[config.mk]
export PLATFORM = asap7
export DESIGN_NAME = fpga_trng_nibble_sched_flat
export DESIGN_NICKNAME = d
export VERILOG_FILES = /design/src/rtl/fpga_trng_nibble_sched_pkg.sv /design/src/rtl/fpga_trng_nibble_sched_if.sv /design/src/rtl/fpga_trng_nibble_sched_fifo.sv /design/src/rtl/fpga_trng_nibble_sched.sv /design/src/flat_wrapper.sv
export SDC_FILE = /design/constraint.sdc
export NUM_CORES = 1
export LEC_CHECK = 0
export BUFFER_PORTS_ARGS = -buffer_cell BUFx2_ASAP7_75t_R
export CAP_MARGIN = 10
export CORE_MARGIN = 1
export CORE_UTILIZATION = 48
export CORNER = BC
export DETAILED_ROUTE_END_ITERATION = 12
export PLACE_DENSITY_LB_ADDON = 0.25
export RECOVER_POWER = 50
export SYNTH_ARGS = -nofsm -noshare
export SYNTH_HDL_FRONTEND = slang
export SYNTH_HIERARCHICAL = 1
export SYNTH_MINIMUM_KEEP_SIZE = 0
export SYNTH_SLANG_ARGS = --single-unit
[constraint.sdc]
# times in ps, capacitances in fF
create_clock -name core_clk -period 460 [get_ports core_clk]
set_input_delay 138 -clock core_clk [delete_from_list [all_inputs] [get_ports core_clk]]
set_output_delay 138 -clock core_clk [all_outputs]
set_load 5 [all_outputs]
[src/rtl/fpga_trng_nibble_sched_pkg.sv]
// +---------------------------------------------------------------------------+
// | fpga_trng_pkg : shared types and constants for the TRNG nibble scheduler  |
// | Revision      : 1.0                                                       |
// +---------------------------------------------------------------------------+
`default_nettype none

package fpga_trng_pkg;

  typedef enum logic [1:0] {
    IDLE   = 2'd0,
    COUNT  = 2'd1,
    STARVE = 2'd2
  } trng_sched_state_e;

  localparam int unsigned NIBBLES_PER_WORD = 8;
  localparam int unsigned MIN_DIVIDER      = 2;

  // Terminal count of the interval counter; dividers below the floor are clamped.
  function automatic logic [31:0] expiry_count(input logic [31:0] divider);
    return (divider < MIN_DIVIDER) ? 32'(MIN_DIVIDER - 1) : (divider - 32'd1);
  endfunction

endpackage

`default_nettype wire

[src/rtl/fpga_trng_nibble_sched_if.sv]
// +---------------------------------------------------------------------------+
// | fpga_trng_nibble_sched_if : config, host push port and Caliptra TRNG side |
// | Revision                  : 1.0                                           |
// +---------------------------------------------------------------------------+
`default_nettype none

interface fpga_trng_nibble_sched_if #(
  parameter int FIFO_DEPTH = 4,
  parameter int DIV_W      = 16
);
  localparam int LVL_W = $clog2(FIFO_DEPTH) + 1;

  logic             cfg_enable;
  logic [DIV_W-1:0] cfg_divider;
  logic             etrng_req;
  logic             wr_valid;
  logic [31:0]      wr_data;
  logic             wr_ready;
  logic [3:0]       itrng_data;
  logic             itrng_valid;
  logic [LVL_W-1:0] fifo_level;
  logic             underflow;
  logic             underflow_clr;

  modport master (
    output cfg_enable, cfg_divider, etrng_req, wr_valid, wr_data, underflow_clr,
    input  wr_ready, itrng_data, itrng_valid, fifo_level, underflow
  );

  modport slave (
    input  cfg_enable, cfg_divider, etrng_req, wr_valid, wr_data, underflow_clr,
    output wr_ready, itrng_data, itrng_valid, fifo_level, underflow
  );

endinterface

`default_nettype wire

[src/rtl/fpga_trng_nibble_sched_fifo.sv]
// +---------------------------------------------------------------------------+
// | fpga_trng_fifo : synchronous 32-bit word FIFO with full/empty/level       |
// | Revision       : 1.0                                                      |
// +---------------------------------------------------------------------------+
`default_nettype none

module fpga_trng_fifo #(
  parameter int FIFO_DEPTH = 4
) (
  input  logic                          clk_i,
  input  logic                          rst_i,
  input  logic                          push_i,
  input  logic [31:0]                   wdata_i,
  input  logic                          pop_i,
  output logic [31:0]                   rdata_o,
  output logic                          full_o,
  output logic                          empty_o,
  output logic [$clog2(FIFO_DEPTH):0]   level_o
);
  localparam int PTR_W = $clog2(FIFO_DEPTH);
  localparam int LVL_W = PTR_W + 1;

  logic [31:0]      mem_q [FIFO_DEPTH];
  logic [PTR_W-1:0] wr_ptr_q, wr_ptr_d;
  logic [PTR_W-1:0] rd_ptr_q, rd_ptr_d;
  logic [LVL_W-1:0] level_q, level_d;
  logic             do_push, do_pop;

  assign full_o  = (level_q == LVL_W'(FIFO_DEPTH));
  assign empty_o = (level_q == '0);
  assign level_o = level_q;
  assign rdata_o = mem_q[rd_ptr_q];

  // Full is judged on the registered level, so a same-cycle pop never frees a slot early.
  assign do_push = push_i && !full_o;
  assign do_pop  = pop_i && !empty_o;

  always_comb begin
    wr_ptr_d = wr_ptr_q;
    rd_ptr_d = rd_ptr_q;
    level_d  = level_q + LVL_W'(do_push) - LVL_W'(do_pop);
    if (do_push) wr_ptr_d = wr_ptr_q + PTR_W'(1);
    if (do_pop)  rd_ptr_d = rd_ptr_q + PTR_W'(1);
  end

  always_ff @(posedge clk_i) begin
    if (rst_i) begin
      wr_ptr_q <= '0;
      rd_ptr_q <= '0;
      level_q  <= '0;
    end else begin
      wr_ptr_q <= wr_ptr_d;
      rd_ptr_q <= rd_ptr_d;
      level_q  <= level_d;
    end
  end

  always_ff @(posedge clk_i) begin
    if (do_push) mem_q[wr_ptr_q] <= wdata_i;
  end

endmodule

`default_nettype wire

[src/rtl/fpga_trng_nibble_sched.sv]
// +---------------------------------------------------------------------------+
// | fpga_trng_nibble_sched : serializes host entropy words into paced nibbles |
// | for the Caliptra itrng inputs. Option: FPGA_TRNG_FIB_FALLBACK_EN.         |
// | Revision               : 1.0                                              |
// +---------------------------------------------------------------------------+
`default_nettype none

module fpga_trng_nibble_sched
  import fpga_trng_pkg::*;
#(
  parameter int FIFO_DEPTH = 4,
  parameter int DIV_W      = 16
) (
  input  logic                       core_clk,
  input  logic                       core_rst,
  fpga_trng_nibble_sched_if.slave    bus
);

  trng_sched_state_e state_q, state_d;
  logic [DIV_W-1:0]  cnt_q, cnt_d;
  logic [31:0]       word_q, word_d;
  logic [3:0]        nib_left_q, nib_left_d;
  logic [3:0]        data_q, data_d;
  logic              valid_q, valid_d;
  logic              underflow_q, underflow_d;

  logic        go, expire, emit, fib_emit, set_underflow, load;
  logic        fifo_full, fifo_empty;
  logic [31:0] fifo_rdata;
  logic [3:0]  fib_nib;

  assign go     = bus.cfg_enable && bus.etrng_req;
  assign expire = (32'(cnt_q) >= expiry_count(32'(bus.cfg_divider)));
  // Words are only pulled out of the FIFO while the scheduler is running.
  assign load   = (nib_left_q == 4'd0) && !fifo_empty && (state_q != IDLE);

  assign bus.wr_ready    = !fifo_full && !core_rst;
  assign bus.itrng_data  = data_q;
  assign bus.itrng_valid = valid_q;
  assign bus.underflow   = underflow_q;

  fpga_trng_fifo #(
    .FIFO_DEPTH (FIFO_DEPTH)
  ) u_fifo (
    .clk_i   (core_clk),
    .rst_i   (core_rst),
    .push_i  (bus.wr_valid && bus.wr_ready),
    .wdata_i (bus.wr_data),
    .pop_i   (load),
    .rdata_o (fifo_rdata),
    .full_o  (fifo_full),
    .empty_o (fifo_empty),
    .level_o (bus.fifo_level)
  );

  always_comb begin
    state_d       = state_q;
    cnt_d         = cnt_q;
    emit          = 1'b0;
    fib_emit      = 1'b0;
    set_underflow = 1'b0;
    if (!go) begin
      state_d = IDLE;
      cnt_d   = '0;
    end else begin
      case (state_q)
        IDLE: begin
          state_d = COUNT;
          cnt_d   = '0;
        end
        COUNT: begin
          if (expire) begin
            cnt_d = '0;
            if (nib_left_q != 4'd0) begin
              emit = 1'b1;
            end else begin
              set_underflow = 1'b1;
`ifdef FPGA_TRNG_FIB_FALLBACK_EN
              fib_emit = 1'b1;
`else
              state_d = STARVE;
`endif
            end
          end else begin
            cnt_d = cnt_q + DIV_W'(1);
          end
        end
        STARVE: begin
          if (nib_left_q != 4'd0) begin
            emit    = 1'b1;
            state_d = COUNT;
            cnt_d   = '0;
          end
        end
        default: state_d = IDLE;
      endcase
    end
  end

  always_comb begin
    word_d      = word_q;
    nib_left_d  = nib_left_q;
    data_d      = data_q;
    valid_d     = 1'b0;
    underflow_d = set_underflow | (underflow_q & ~bus.underflow_clr);
    if (emit) begin
      data_d     = word_q[3:0];
      valid_d    = 1'b1;
      word_d     = {4'h0, word_q[31:4]};
      nib_left_d = nib_left_q - 4'd1;
    end else if (fib_emit) begin
      data_d  = fib_nib;
      valid_d = 1'b1;
    end
    if (load) begin
      word_d     = fifo_rdata;
      nib_left_d = 4'(NIBBLES_PER_WORD);
    end
  end

  always_ff @(posedge core_clk) begin
    if (core_rst) begin
      state_q     <= IDLE;
      cnt_q       <= '0;
      word_q      <= '0;
      nib_left_q  <= '0;
      data_q      <= '0;
      valid_q     <= 1'b0;
      underflow_q <= 1'b0;
    end else begin
      state_q     <= state_d;
      cnt_q       <= cnt_d;
      word_q      <= word_d;
      nib_left_q  <= nib_left_d;
      data_q      <= data_d;
      valid_q     <= valid_d;
      underflow_q <= underflow_d;
    end
  end

`ifdef FPGA_TRNG_FIB_FALLBACK_EN
  logic [3:0] fib_a_q, fib_b_q;

  always_ff @(posedge core_clk) begin
    if (core_rst) begin
      fib_a_q <= 4'd1;
      fib_b_q <= 4'd1;
    end else begin
      fib_a_q <= fib_b_q;
      fib_b_q <= fib_a_q + fib_b_q;
    end
  end

  assign fib_nib = fib_b_q;
`else
  assign fib_nib = 4'h0;
`endif

endmodule

`default_nettype wire

[src/flat_wrapper.sv]
// flat-port wrapper written by rule: the top's interface ports become plain ports
module fpga_trng_nibble_sched_flat import fpga_trng_pkg::*;
#(
  parameter int FIFO_DEPTH = 4,
  parameter int DIV_W      = 16
)
  (core_clk, core_rst, bus_cfg_enable, bus_cfg_divider, bus_etrng_req, bus_wr_valid, bus_wr_data, bus_underflow_clr, bus_wr_ready, bus_itrng_data, bus_itrng_valid, bus_fifo_level, bus_underflow);
  fpga_trng_nibble_sched_if #(.FIFO_DEPTH(FIFO_DEPTH), .DIV_W(DIV_W)) bus_i ();
  input  logic core_clk;
  input  logic core_rst;
  input wire logic [$bits(bus_i.cfg_enable)-1:0] bus_cfg_enable;
  input wire logic [$bits(bus_i.cfg_divider)-1:0] bus_cfg_divider;
  input wire logic [$bits(bus_i.etrng_req)-1:0] bus_etrng_req;
  input wire logic [$bits(bus_i.wr_valid)-1:0] bus_wr_valid;
  input wire logic [$bits(bus_i.wr_data)-1:0] bus_wr_data;
  input wire logic [$bits(bus_i.underflow_clr)-1:0] bus_underflow_clr;
  output wire logic [$bits(bus_i.wr_ready)-1:0] bus_wr_ready;
  output wire logic [$bits(bus_i.itrng_data)-1:0] bus_itrng_data;
  output wire logic [$bits(bus_i.itrng_valid)-1:0] bus_itrng_valid;
  output wire logic [$bits(bus_i.fifo_level)-1:0] bus_fifo_level;
  output wire logic [$bits(bus_i.underflow)-1:0] bus_underflow;
  assign bus_i.cfg_enable = bus_cfg_enable;
  assign bus_i.cfg_divider = bus_cfg_divider;
  assign bus_i.etrng_req = bus_etrng_req;
  assign bus_i.wr_valid = bus_wr_valid;
  assign bus_i.wr_data = bus_wr_data;
  assign bus_i.underflow_clr = bus_underflow_clr;
  assign bus_wr_ready = bus_i.wr_ready;
  assign bus_itrng_data = bus_i.itrng_data;
  assign bus_itrng_valid = bus_i.itrng_valid;
  assign bus_fifo_level = bus_i.fifo_level;
  assign bus_underflow = bus_i.underflow;
  fpga_trng_nibble_sched #(.FIFO_DEPTH(FIFO_DEPTH), .DIV_W(DIV_W)) u_core (.core_clk(core_clk), .core_rst(core_rst), .bus(bus_i));
endmodule
# == After elaboration in Yosys (flattened, before gate mapping) ==
# Memory sizes are Yosys's and may differ from the RTL's. A register that Yosys moved wholly into a read port is not among the register bits.
# Cells that the tools add are included.
# Widths: inputs -> output; s select.
# totals
mem_bits_rw,128
wordCells,78
out_inout_bits,10
mem_count,1
register_bits,67
# op_classes
bitwise_logic,4
n_eq_ne,6
n_addsub,7
mux,26
n_reduce_logical,21
n_lt_le_gt_ge,2
# memory_table
memory,words,word_bits,read_ports,rd_ports_with_merged_regs,wr,line_no,source
u_core.u_fifo.mem_q,4,32,1,1,1,fpga_trng_nibble_sched_fifo.sv:23,logic [31:0] mem_q [FIFO_DEPTH];
# op_table
cell,count
$mux 32,3
$pmux 16 s3,1
$ge 16x32->1,1
$mux 16,2
$sub 16x1->17 const B,1
$add 16x1->16 const B,1
$lt 16x2->1 const B,1
$mux 4,3
$mux 1,10
$mux 2,5
$logic_and 1x1->1,7
$pmux 2 s3,1
$add 2x1->2 const B,2
$logic_not 4->1,1
$ne 2x1->1 const B,2
$reduce_bool 2->1,2
$reduce_bool 4->1,1
$reduce_or 2->1,2
$sub 4x1->4 const B,1
$add 3x1->3,1
$eq 3x3->1 const B,1
$logic_not 1->1,3
$logic_not 3->1,1
$reduce_and 3->1,1
other kinds (11),12

# == Depth between registers and ports, before layout ==
# Gate-level depths: netlist of run 1.
# logic_depth
ltp_word,8
ltp_mapped,16

# == Hierarchy ==
# Netlist of run 1, hierarchy kept.
# by_module_without_submodules
module,area_each_um2,instances,cells_per_inst
fpga_trng_fifo,94.493,1,753
fpga_trng_nibble_sched,63.117,1,530

# == Worst setup path after synthesis of run 1 ==
# OpenSTA, ideal clock, no wires.
# synth_path
kind,in2reg
from,input bus_cfg_divider[0]
to,register u_core.word_q[21]
setup_ps,14.1
n_path_buf,5
arrival_time_ps,454.2
cell_stages,15
path_slack_ps,-8.3
cell_sequence,BUFx2 OR4x1 BUFx3 BUFx2 NOR3x1 OA22x2 XNOR2x2 OR5x1 OR5x1 AND2x2 OA21x2 BUFx6f BUFx12f OR4x1 NAND3x1
# synth_via
elab_chain_cells,7
word_cells_on_any_way,8
cone_classes,1 x add/sub; 2 x order compare; 4 x mux; 1 x reduce/logical
# synth_rtl
item,line_no,source
start: declaration,flat_wrapper.sv:12,input wire logic [$bits(bus_i.cfg_divider)-1:0] bus_cfg_divider;
$sub 16x1->17 or $lt 16x2->1 (tied branches),fpga_trng_nibble_sched_pkg.sv:20,return (divider < MIN_DIVIDER) ? 32'(MIN_DIVIDER - 1) : (divider - 32'd1);
$mux 32 (*),fpga_trng_nibble_sched_pkg.sv:20,
$ge 16x32->1 (*),fpga_trng_nibble_sched.sv:33,assign expire = (32'(cnt_q) >= expiry_count(32'(bus.cfg_divider)));
$mux 1 (*),fpga_trng_nibble_sched.sv:72,if (expire) begin
$pmux 1 s2 (*),fpga_trng_nibble_sched.sv:66,case (state_q)
$mux 1 (*),fpga_trng_nibble_sched.sv:62,if (!go) begin
$reduce_bool 2->1 (no source line) (*),n/a,
end signal: assignment,fpga_trng_nibble_sched.sv:133,word_q <= word_d;
end: declaration,fpga_trng_nibble_sched.sv:21,"logic [31:0] word_q, word_d;"
# Every way passes the cells marked *; elsewhere a longest branch is shown, timed or not.
# A chain may end at the register's enable or synchronous reset.

# == Final worst setup path of run 1 ==
# layout_path
from,input bus_cfg_divider[7]
to,register u_core.word_q[10]
# Same word-level chain as after synthesis.

==> results of run 1 <==
power breakdown:
part / total (uW) / switching (uW) / leakage [uW] / internal [uW]
Clock: 578 / 316 / 0.00543 / 261
Combinational: 521 / 201 / 0.0686 / 320
Sequential: 976 / 89.9 / 0.0309 / 886
Total: 2070 / 607 / 0.105 / 1470
cell type report:
type	instances	share of cell area, %
clock inverter	14	2.25
inverter	166	4.34
clock buffer	18	2.15
sequential	197	34.3
multi-input combinational	812	48.8
tap	132	2.30
timing repair buffer	118	5.89
metrics by stage:
stage | hold WS, ps | setup TNS [ps] | util [%] | instances | setup WS [ps]
final | 42.7 | 0 | 52.0 | 1457 | 59.5
after global routing | 42.7 | 0 | 52.0 | 1457 | 52.4
after CTS | 41.7 | 0 | 52.0 | 1457 | 62.2
after detailed placement | 42.2 | -63.3 | 49.7 | 1425 | -3.45
after global placement | 41.8 | -22.6 | 49.7 | 1425 | -1.40
after floorplan | 41.3 | 0 | - | 1283 | 0.0276
cells in the final DEF (no fill, tap or decap), types with 3 or more instances in the layout:
| cell type | Yosys | layout |
|---|---|---|
| XOR2x2 | 4 | 4 |
| OAI21x1 | 14 | 14 |
| AOI211x1 | 5 | 5 |
| OR2x2 | 12 | 12 |
| NOR3x1 | 3 | 3 |
| NAND2x1 | 88 | 89 |
| AO21x2 | 87 | 87 |
| BUFx10 | 0 | 16 |
| AOI21x1 | 9 | 9 |
| OA211x2 | 53 | 53 |
| OA21x2 | 50 | 50 |
| OR3x1 | 56 | 56 |
| AO21x1 | 91 | 91 |
| OR4x1 | 65 | 65 |
| OR5x1 | 5 | 5 |
| INVx1 | 165 | 165 |
| AND3x1 | 93 | 93 |
| AO221x1 | 4 | 4 |
| AND5x1 | 4 | 4 |
| DFFHQNx1 | 197 | 196 |
| NOR2x1 | 83 | 83 |
| AND4x1 | 7 | 7 |
| BUFx2 | 67 | 67 |
| XNOR2x2 | 14 | 14 |
| BUFx3 | 9 | 42 |
| BUFx6f | 23 | 9 |
| NAND3x1 | 28 | 28 |
| AND2x2 | 22 | 22 |
| INVx8 | 0 | 4 |
registers in the layout, summed over array words and instances (netlist names), named ones only:
register and flops:
u_core/word_q 32, u_core/nib_left_q 4, u_core/state_q 2, u_core/cnt_q 16, u_core/bus.itrng_valid 1, u_core/bus.underflow 1
u_core/u_fifo/rd_ptr_q 2, u_core/u_fifo/level_o 3, u_core/u_fifo/mem_q 128, u_core/u_fifo/wr_ptr_q 2, u_core/bus.itrng_data 4
worst paths after layout:
check,slack (ps),to,start,cells after the start
worst max register to register,99,u_core/cnt_q[14],u_core/nib_left_q[0],11
worst min register to register,43,u_core/word_q[13],u_core/word_q[17],2
worst max-delay path,59,u_core/word_q[10],bus_cfg_divider[7],14
worst min-delay path,43,u_core/word_q[13],u_core/word_q[17],2
metal layers:
layer | vias up | GRT usage [%] | wire, um
M1 | 4397 | - | -
M2 | 5780 | 21.4 | 1270
M3 | 414 | 17.5 | 1400
M4 | 50 | 2.01 | 182
M5 | 0 | 1.99 | 64
M6 | 0 | 0 | 0
M7 | - | 0 | 0
worst max-delay path, cell delays in order:
cell and delay [ps]:
BUFx2 12, OR4x1 29, OR5x1 41, OR2x6 25, BUFx3 18, OA22x2 22, NAND2x1 12, NOR3x1 12
OR5x1 32, AND2x2 19, OA21x2 22, BUFx6f 19, OR4x1 30, NAND3x1 13
logic make-up after synthesis:
family	count (synthesis)	synth area share, %
buffers and inverters	274	11.7
xor gates and xnor gates	18	1.83
adders and majority gates	1	0.130
and+or+nand+nor	471	28.6
DFF	197	36.4
AOI/OAI and AO/OA	322	21.3
==> results.json, run 1 <==
{
  "status": "finished clean",
  "worstPathArrival_ps": 451,
  "path_class": "in2reg",
  "drc_errors": 0,
  "critPathCaptureType": "flip-flop",
  "syn_area_sq_um": 158,
  "grt_max_degree": 99,
  "cts_setup_buffers": 0,
  "hold_viol": 0,
  "yosys_warnings": 34,
  "grt_overflow": 0,
  "syn_nets": 1338,
  "viasPerCell": 7.30,
  "io_pins": 64,
  "vias": 10600,
  "cts_tree": "done",
  "fillers": 1703,
  "drtAntennaViolNets": 0,
  "ir_drop_mv": 4.27,
  "die_height_um": 20.1,
  "numCtsBuffers": 17,
  "cts-resized-gates": 0,
  "final_layout_size_suffix_gt1_share_pct": 30.3,
  "die_area_sq_um": 405,
  "wire_per_inst_um": 2.00,
  "synth_top_cell_by_area": "DFFHQNx1",
  "ys_seq_area_share_pct": 36.4,
  "cts_root_buf": "BUFx4",
  "multiInputGateArea_sq_um": 81.7,
  "io_buffers": 63,
  "finalClockSkew_ps": 5.62,
  "post-route-period-util_pct": 87.1,
  "finalSetupViolations": 0,
  "grt_pass1_vias": 9754,
  "cap_violations": 0,
  "synthToLayoutAreaGrowth_pct": 6.33,
  "critPathLaunchType": "input pin",
  "required_ps": 511,
  "clk-insertion-delay-late_ps": 67,
  "final-max-slew-violation-count": 0,
  "powerDensity_mw_per_mm2": 12400,
  "async_reset_ff_share_pct": 0,
  "power.total_uw": 2070,
  "relSlewSlack_pct": 41.2,
  "synthTopCellsByCount": "DFFHQNx1 (197), INVx1 (165), AND3x1 (93)",
  "cts-htree-levels": 4,
  "ys_top_cells_by_area": "DFFHQNx1 (36%), AO21x2 (5.6%), AND3x1 (5.2%)",
  "path_max_fanout": 14,
  "grt_pass1_wl_um": 4700,
  "clockBufferDepth": 2,
  "dp.final_hpwl_um": 1900,
  "rsz0062_at_grt": "false",
  "power_leakage_uw": 0.105,
  "post-synth-top-count-cell": "DFFHQNx1",
  "min_period_ps": 401,
  "n_antenna_cell": 0,
  "synth_area_per_cell_sq_um": 0.123,
  "drtIter0Drc": 324,
  "core_area_sq_um": 322,
  "gp_congestion": 0.542,
  "ys.flop_type": "DFFHQNx1",
  "seq_area_sq_um": 57.5,
  "worst_pin_slew_ps": 188,
  "ys_seq_elements": 197,
  "clk_pin_slew_worst_paths_ps": 16,
  "num_rows": 66,
  "routed_wl_um": 2910,
  "grt_usage_pct": 8.82,
  "start_util_pct": 48.9,
  "ys_types": 41,
  "design_area_sq_um": 168,
  "die_x_um": 20.1,
  "synthCells": 1283,
  "cts.sinks": 197,
  "hold_path.class": "reg2reg",
  "final_nets": 1367,
  "first_pass_iters": 4,
  "cts_hold_buf": 0,
  "max_freq_ghz": 2.50,
  "placed_area_sq_um": 160,
  "yosys.area.top_type_share_pct": 36.4
}
No activity file was read; power rests on OpenSTA's default activity.
==> run 2, diff against run 1 <==
--- a/config.mk
+++ b/config.mk
@@ -11,6 +11,7 @@
 export CORE_UTILIZATION = 48
 export CORNER = BC
 export DETAILED_ROUTE_END_ITERATION = 12
+export MAX_ROUTING_LAYER = M5
 export PLACE_DENSITY_LB_ADDON = 0.25
 export RECOVER_POWER = 50
 export SYNTH_ARGS = -nofsm -noshare
==> run 2 against run 1 <==
Flip-flop and latch count unchanged. Cell area is 0.15% higher. Largest cell class unchanged. Routed wire length increased by 0.69%. Via count is 0.16% lower. Highest routed layer unchanged. Largest power group unchanged. Critical path type unchanged. Power up 0.23%.
==> results.json, run 2 (same netlist as run 1, synthesis figures left out) <==
{
  "drtAntennaViolNets": 0,
  "die_area_sq_um": 405,
  "core_area_sq_um": 322,
  "viasPerCell": 7.29,
  "relSlewSlack_pct": 40.2,
  "min_period_ps": 404,
  "worstPathArrival_ps": 455,
  "fillers": 1709,
  "status": "finished clean",
  "placed_area_sq_um": 160,
  "finalClockSkew_ps": 5.36,
  "cts-resized-gates": 0,
  "max_freq_ghz": 2.48,
  "cap_violations": 0,
  "grt_usage_pct": 11.4,
  "cts_setup_buffers": 0,
  "rsz0062_at_grt": "false",
  "hold_path.class": "reg2reg",
  "multiInputGateArea_sq_um": 81.7,
  "grt_max_degree": 99,
  "clk_pin_slew_worst_paths_ps": 16,
  "layout_commonest_cell": "DFFHQNx1",
  "powerDensity_mw_per_mm2": 12400,
  "grt_pass1_wl_um": 4670,
  "cts-htree-levels": 4,
  "dp.final_hpwl_um": 1900,
  "drtIter0Drc": 252,
  "wl_m4_um": 170,
  "worst_pin_slew_ps": 191,
  "crit_buf_inv": 3,
  "die_x_um": 20.1,
  "numCtsBuffers": 17,
  "first_pass_iters": 4,
  "drc_errors": 0,
  "final-max-slew-violation-count": 0,
  "cts_tree": "done",
  "start_util_pct": 48.9,
  "io_pins": 64,
  "grt_pass1_vias": 9721,
  "cp_common_cell": "OR5x1",
  "layout_common_cells": "DFFHQNx1 (196), INVx1 (165), AND3x1 (93), AO21x1 (91), NAND2x1 (89)",
  "grt_overflow": 0,
  "path_max_fanout": 14,
  "path_class": "in2reg",
  "final_nets": 1367,
  "utilization_pct": 52.1,
  "final_layout_size_suffix_gt1_share_pct": 30.3,
  "io_buffers": 63,
  "largest_reg_flops": 128,
  "critPathLaunchType": "input pin",
  "cpPeakStageDelay_ps": 41,
  "cp_slowest_cell": "OR5x1",
  "wl_m2_um": 1290,
  "num_rows": 66,
  "required_ps": 511,
  "cp_top_family": "simple AND/OR/NAND/NOR gates",
  "routed_wl_um": 2930,
  "power_leakage_uw": 0.105,
  "cts_hold_buf": 0,
  "gp_congestion": 0.597,
  "power.total_uw": 2080,
  "fin_setup_tns_ps": 0,
  "cts.sinks": 197,
  "top_register": "u_core/u_fifo/mem_q",
  "clk-insertion-delay-late_ps": 66,
  "finalSetupViolations": 0,
  "dr_wl_m3_um": 1420,
  "placed_cells": 1425,
  "largest_registers": "u_core/u_fifo/mem_q: 128 flops, u_core/word_q: 32 flops, u_core/cnt_q: 16 flops",
  "vias": 10600,
  "synthToLayoutAreaGrowth_pct": 6.48,
  "n_antenna_cell": 0,
  "die_height_um": 20.1,
  "clockBufferDepth": 2,
  "ir_drop_mv": 4.65,
  "wire_per_inst_um": 2.01,
  "seq_area_sq_um": 57.5,
  "design_area_sq_um": 168,
  "cts_root_buf": "BUFx4",
  "critPathCaptureType": "flip-flop",
  "instances_no_fill": 1457,
  "crit_chain": "BUFx2 > OR4x1 > OR5x1 > OR2x6 > BUFx3 > AO32x1 > OR5x1 > OR5x1 > AND2x2 > OA21x2 > BUFx6f > OR4x1 > NAND3x1",
  "post-route-period-util_pct": 87.8,
  "hold_viol": 0
}
[run 2: cell count changes in the layout (fill, tap and decap cells not counted), sizes merged]
cell,delta
INV,-2
CKINVDC,+2
[run 2: final timing paths]
kind | from | end | slack [ps] | depth (start not counted)
worst max-delay path | bus_cfg_divider[7] | u_core/word_q[10] | 56 | 13
worst min-delay path | u_core/word_q[9] | u_core/word_q[5] | 40 | 2
worst max register to register | u_core/nib_left_q[0] | u_core/cnt_q[14] | 101 | 11
worst min register to register | u_core/word_q[9] | u_core/word_q[5] | 40 | 2
[run 2: worst register-to-register path, stage by stage, from the launching register on]
cell      delay (ps)
DFFHQNx1          50
AND4x1            26
OA21x2            28
OR3x1             31
OR3x1             31
OR3x1             29
OR2x2             25
OR4x1             41
OR3x1             31
OR2x2             23
XNOR2x2           22
AND2x2            14
[run 2: layer usage]
metal	share of wire (%)	track usage (%)	up-vias
M7	0	-	-
M2	44	21.3	5758
M6	0	-	0
M3	48	17.6	415
M4	5.8	1.83	54
M1	-	-	4397
M5	2.0	1.91	0
[run 2: where the power goes]
part           internal, uW  leakage (uW)  switching (uW)
Combinational           319        0.0685             202
Clock                   263       0.00547             318
Sequential              886        0.0309            90.5
Total                  1470         0.105             611
[run 2: cell type report]
class                      instances  area share [%]
multi-input combinational        812            48.7
sequential                       197            34.2
timing repair buffer             118            5.84
inverter                         166            4.33
clock inverter                    14            2.44
tap                              132            2.29
clock buffer                      18            2.15
[run 2: through the flow]
stage | setup slack [ps] | hold WS, ps
finish | 56.1 | 40.0
global route | 55.1 | 41.7
CTS | 61.4 | 38.9
detailed placement | -3.25 | 42.3
global placement | -1.49 | 41.8
floorplan | 0.0276 | 41.3
==> run 3, diff against run 2 <==
==> constraint.sdc (replaced) <==
# times in ps, capacitances in fF
create_clock -name core_clk -period 483 [get_ports core_clk]
set_input_delay 144.9 -clock core_clk [delete_from_list [all_inputs] [get_ports core_clk]]
set_output_delay 144.9 -clock core_clk [all_outputs]
set_load 5 [all_outputs]
==> run 3 against run 2 <==
Global-route usage is 0.13 points lower. Sequential power shrank 4.9%. Count of clock-buffer cells in the layout decreased by 1. Hold slack better by 0.86 ps. Register-to-register slack better by 23 ps. Non-clock buffer count is 12 lower. Largest power group unchanged. Flip-flop and latch count did not move. Critical path depth increased by 1.
==> results.json, run 3 (same netlist as run 1, synthesis figures left out) <==
{
  "drc_errors": 0,
  "cap_violations": 0,
  "cts-htree-levels": 4,
  "numCtsBuffers": 17,
  "min_path_cells": 2,
  "powerDensity_mw_per_mm2": 11600,
  "io_buffers": 63,
  "fin_setup_tns_ps": 0,
  "status": "finished clean",
  "ir_drop_mv": 3.49,
  "grt_pass1_vias": 9408,
  "cts_root_buf": "BUFx4",
  "vias": 10400,
  "wire_per_inst_um": 2.01,
  "hold_path_end": "u_core/word_q[10]",
  "dr_wl_m3_um": 1360,
  "grt_pass1_wl_um": 4620,
  "grt_max_degree": 94,
  "top_layer": "M5",
  "largest_reg_flops": 128,
  "largest_registers": "u_core/u_fifo/mem_q: 128 flops, u_core/word_q: 32 flops, u_core/cnt_q: 16 flops",
  "layout_commonest_cell": "DFFHQNx1",
  "gp_congestion": 0.610,
  "grt_overflow": 0,
  "wl_m4_um": 166,
  "max_freq_ghz": 2.41,
  "dp.final_hpwl_um": 1870,
  "first_pass_iters": 4,
  "num_rows": 66,
  "n_antenna_cell": 0,
  "min_period_ps": 415,
  "clk-insertion-delay-late_ps": 68,
  "clockBufferDepth": 2,
  "path_max_fanout": 13,
  "core_area_sq_um": 322,
  "path_class": "in2reg",
  "finalSetupViolations": 0,
  "hold_viol": 0,
  "worstPathArrival_ps": 464,
  "post-route-period-util_pct": 86.0,
  "rsz0062_at_grt": "false",
  "power_leakage_uw": 0.102,
  "wl_m2_um": 1310,
  "clk_pin_slew_worst_paths_ps": 17,
  "relSlewSlack_pct": 15.5,
  "drtIter0Drc": 259,
  "r2r-end": "u_core/cnt_q[14]",
  "critPathCaptureType": "flip-flop",
  "finalClockSkew_ps": 6.62,
  "die_area_sq_um": 405,
  "viasPerCell": 7.23,
  "cts_hold_buf": 0,
  "cts-resized-gates": 0,
  "holdWs_ps": 40.9,
  "io_pins": 64,
  "required_ps": 532,
  "final_layout_size_suffix_gt1_share_pct": 29.6,
  "start_util_pct": 48.9,
  "reg2regPathDepth": 11,
  "die_x_um": 20.1,
  "cts_setup_buffers": 0,
  "final-max-slew-violation-count": 0,
  "die_height_um": 20.1,
  "r2r_setup_slack_ps": 124,
  "routed_wl_um": 2910,
  "cts_tree": "done",
  "final_nets": 1355,
  "layout_common_cells": "DFFHQNx1 (196), INVx1 (165), AND3x1 (93), AO21x1 (91), NAND2x1 (90)",
  "critPathLaunchType": "input pin",
  "cts.sinks": 197,
  "hold_path.class": "reg2reg",
  "min_from": "u_core/word_q[14]",
  "top_register": "u_core/u_fifo/mem_q",
  "synthToLayoutAreaGrowth_pct": 4.54,
  "timing.rr.start": "u_core/nib_left_q[0]",
  "drtAntennaViolNets": 0,
  "fillers": 1698,
  "worst_pin_slew_ps": 270,
  "grt_usage_pct": 11.3
}
## run 3: changes by cell type in the layout (fill, tap and decap cells not counted), moves of 2 or more
cell	delta
INVx5	+3
BUFx6f	-3
CKINVDCx12	-2
CKINVDCx6p67	-2
BUFx3	-10
INVx3	+2
## run 3: worst max path at each step
| stage | start | to | slack (ps) |
|---|---|---|---|
| 4_1_cts | bus_cfg_divider[7] | u_core/word_q[4] | 73 |
| 3_3_place_gp | bus_cfg_divider[4] | u_core/word_q[7] | 10 |
| 2_1_floorplan | bus_cfg_divider[0] | u_core/word_q[21] | 8 |
| 5_1_grt | bus_cfg_divider[2] | u_core/word_q[7] | 64 |
| 6_report | bus_cfg_divider[4] | u_core/word_q[14] | 68 |
| 3_5_place_dp | bus_cfg_divider[3] | u_core/word_q[12] | 8 |
## run 3: report_power, final
group          internal [uW]  switching (uW)  total (uW)  leakage [uW]
clock network            224             272         496       0.00463
registers                845            84.4         929        0.0309
logic                    302             191         494        0.0666
total                   1370             548        1920         0.102
## run 3: area by class of cell
type	instances	area (sq um)	area share, %
Clock buffer	17	3.37	2.04
Clock inverter	14	2.57	1.56
Inverter	166	7.28	4.42
Multi-Input combinational cell	812	81.7	49.6
Sequential cell	197	57.5	34.9
Tap cell	132	3.85	2.34
Timing Repair Buffer	106	8.56	5.19
## run 3: stage by stage
stage / std cells / area [sq um] / setup WS [ps] / utilization (%) / power [uW]
after global routing: 1444 / 165 / 63.7 / 51.1 / 1970
after floorplan: 1283 / 158 / 7.80 / - / 1410
after CTS: 1444 / 165 / 73.2 / 51.2 / 1920
final: 1444 / 165 / 67.6 / 51.1 / 1920
after global placement: 1413 / 159 / 9.66 / 49.4 / 1440
after detailed placement: 1413 / 159 / 7.89 / 49.4 / 1440
## run 3: metal layers
metal / up-vias / track usage, %
M4: 65 / 1.88
M2: 5609 / 21.5
M5: 0 / 2.07
M7: - / -
M6: 0 / -
M3: 387 / 16.8
M1: 4373 / -
## run 3: critical path: stages
cell and delay [ps]:
BUFx2 13, OR4x1 28, BUFx3 20, OR3x1 30, OA211x2 27, AO221x1 22
OR4x1 29, OR2x2 17, AO32x1 23, AND2x2 18, OA21x2 24, BUFx6f 19
OR4x1 30, NAND3x1 13
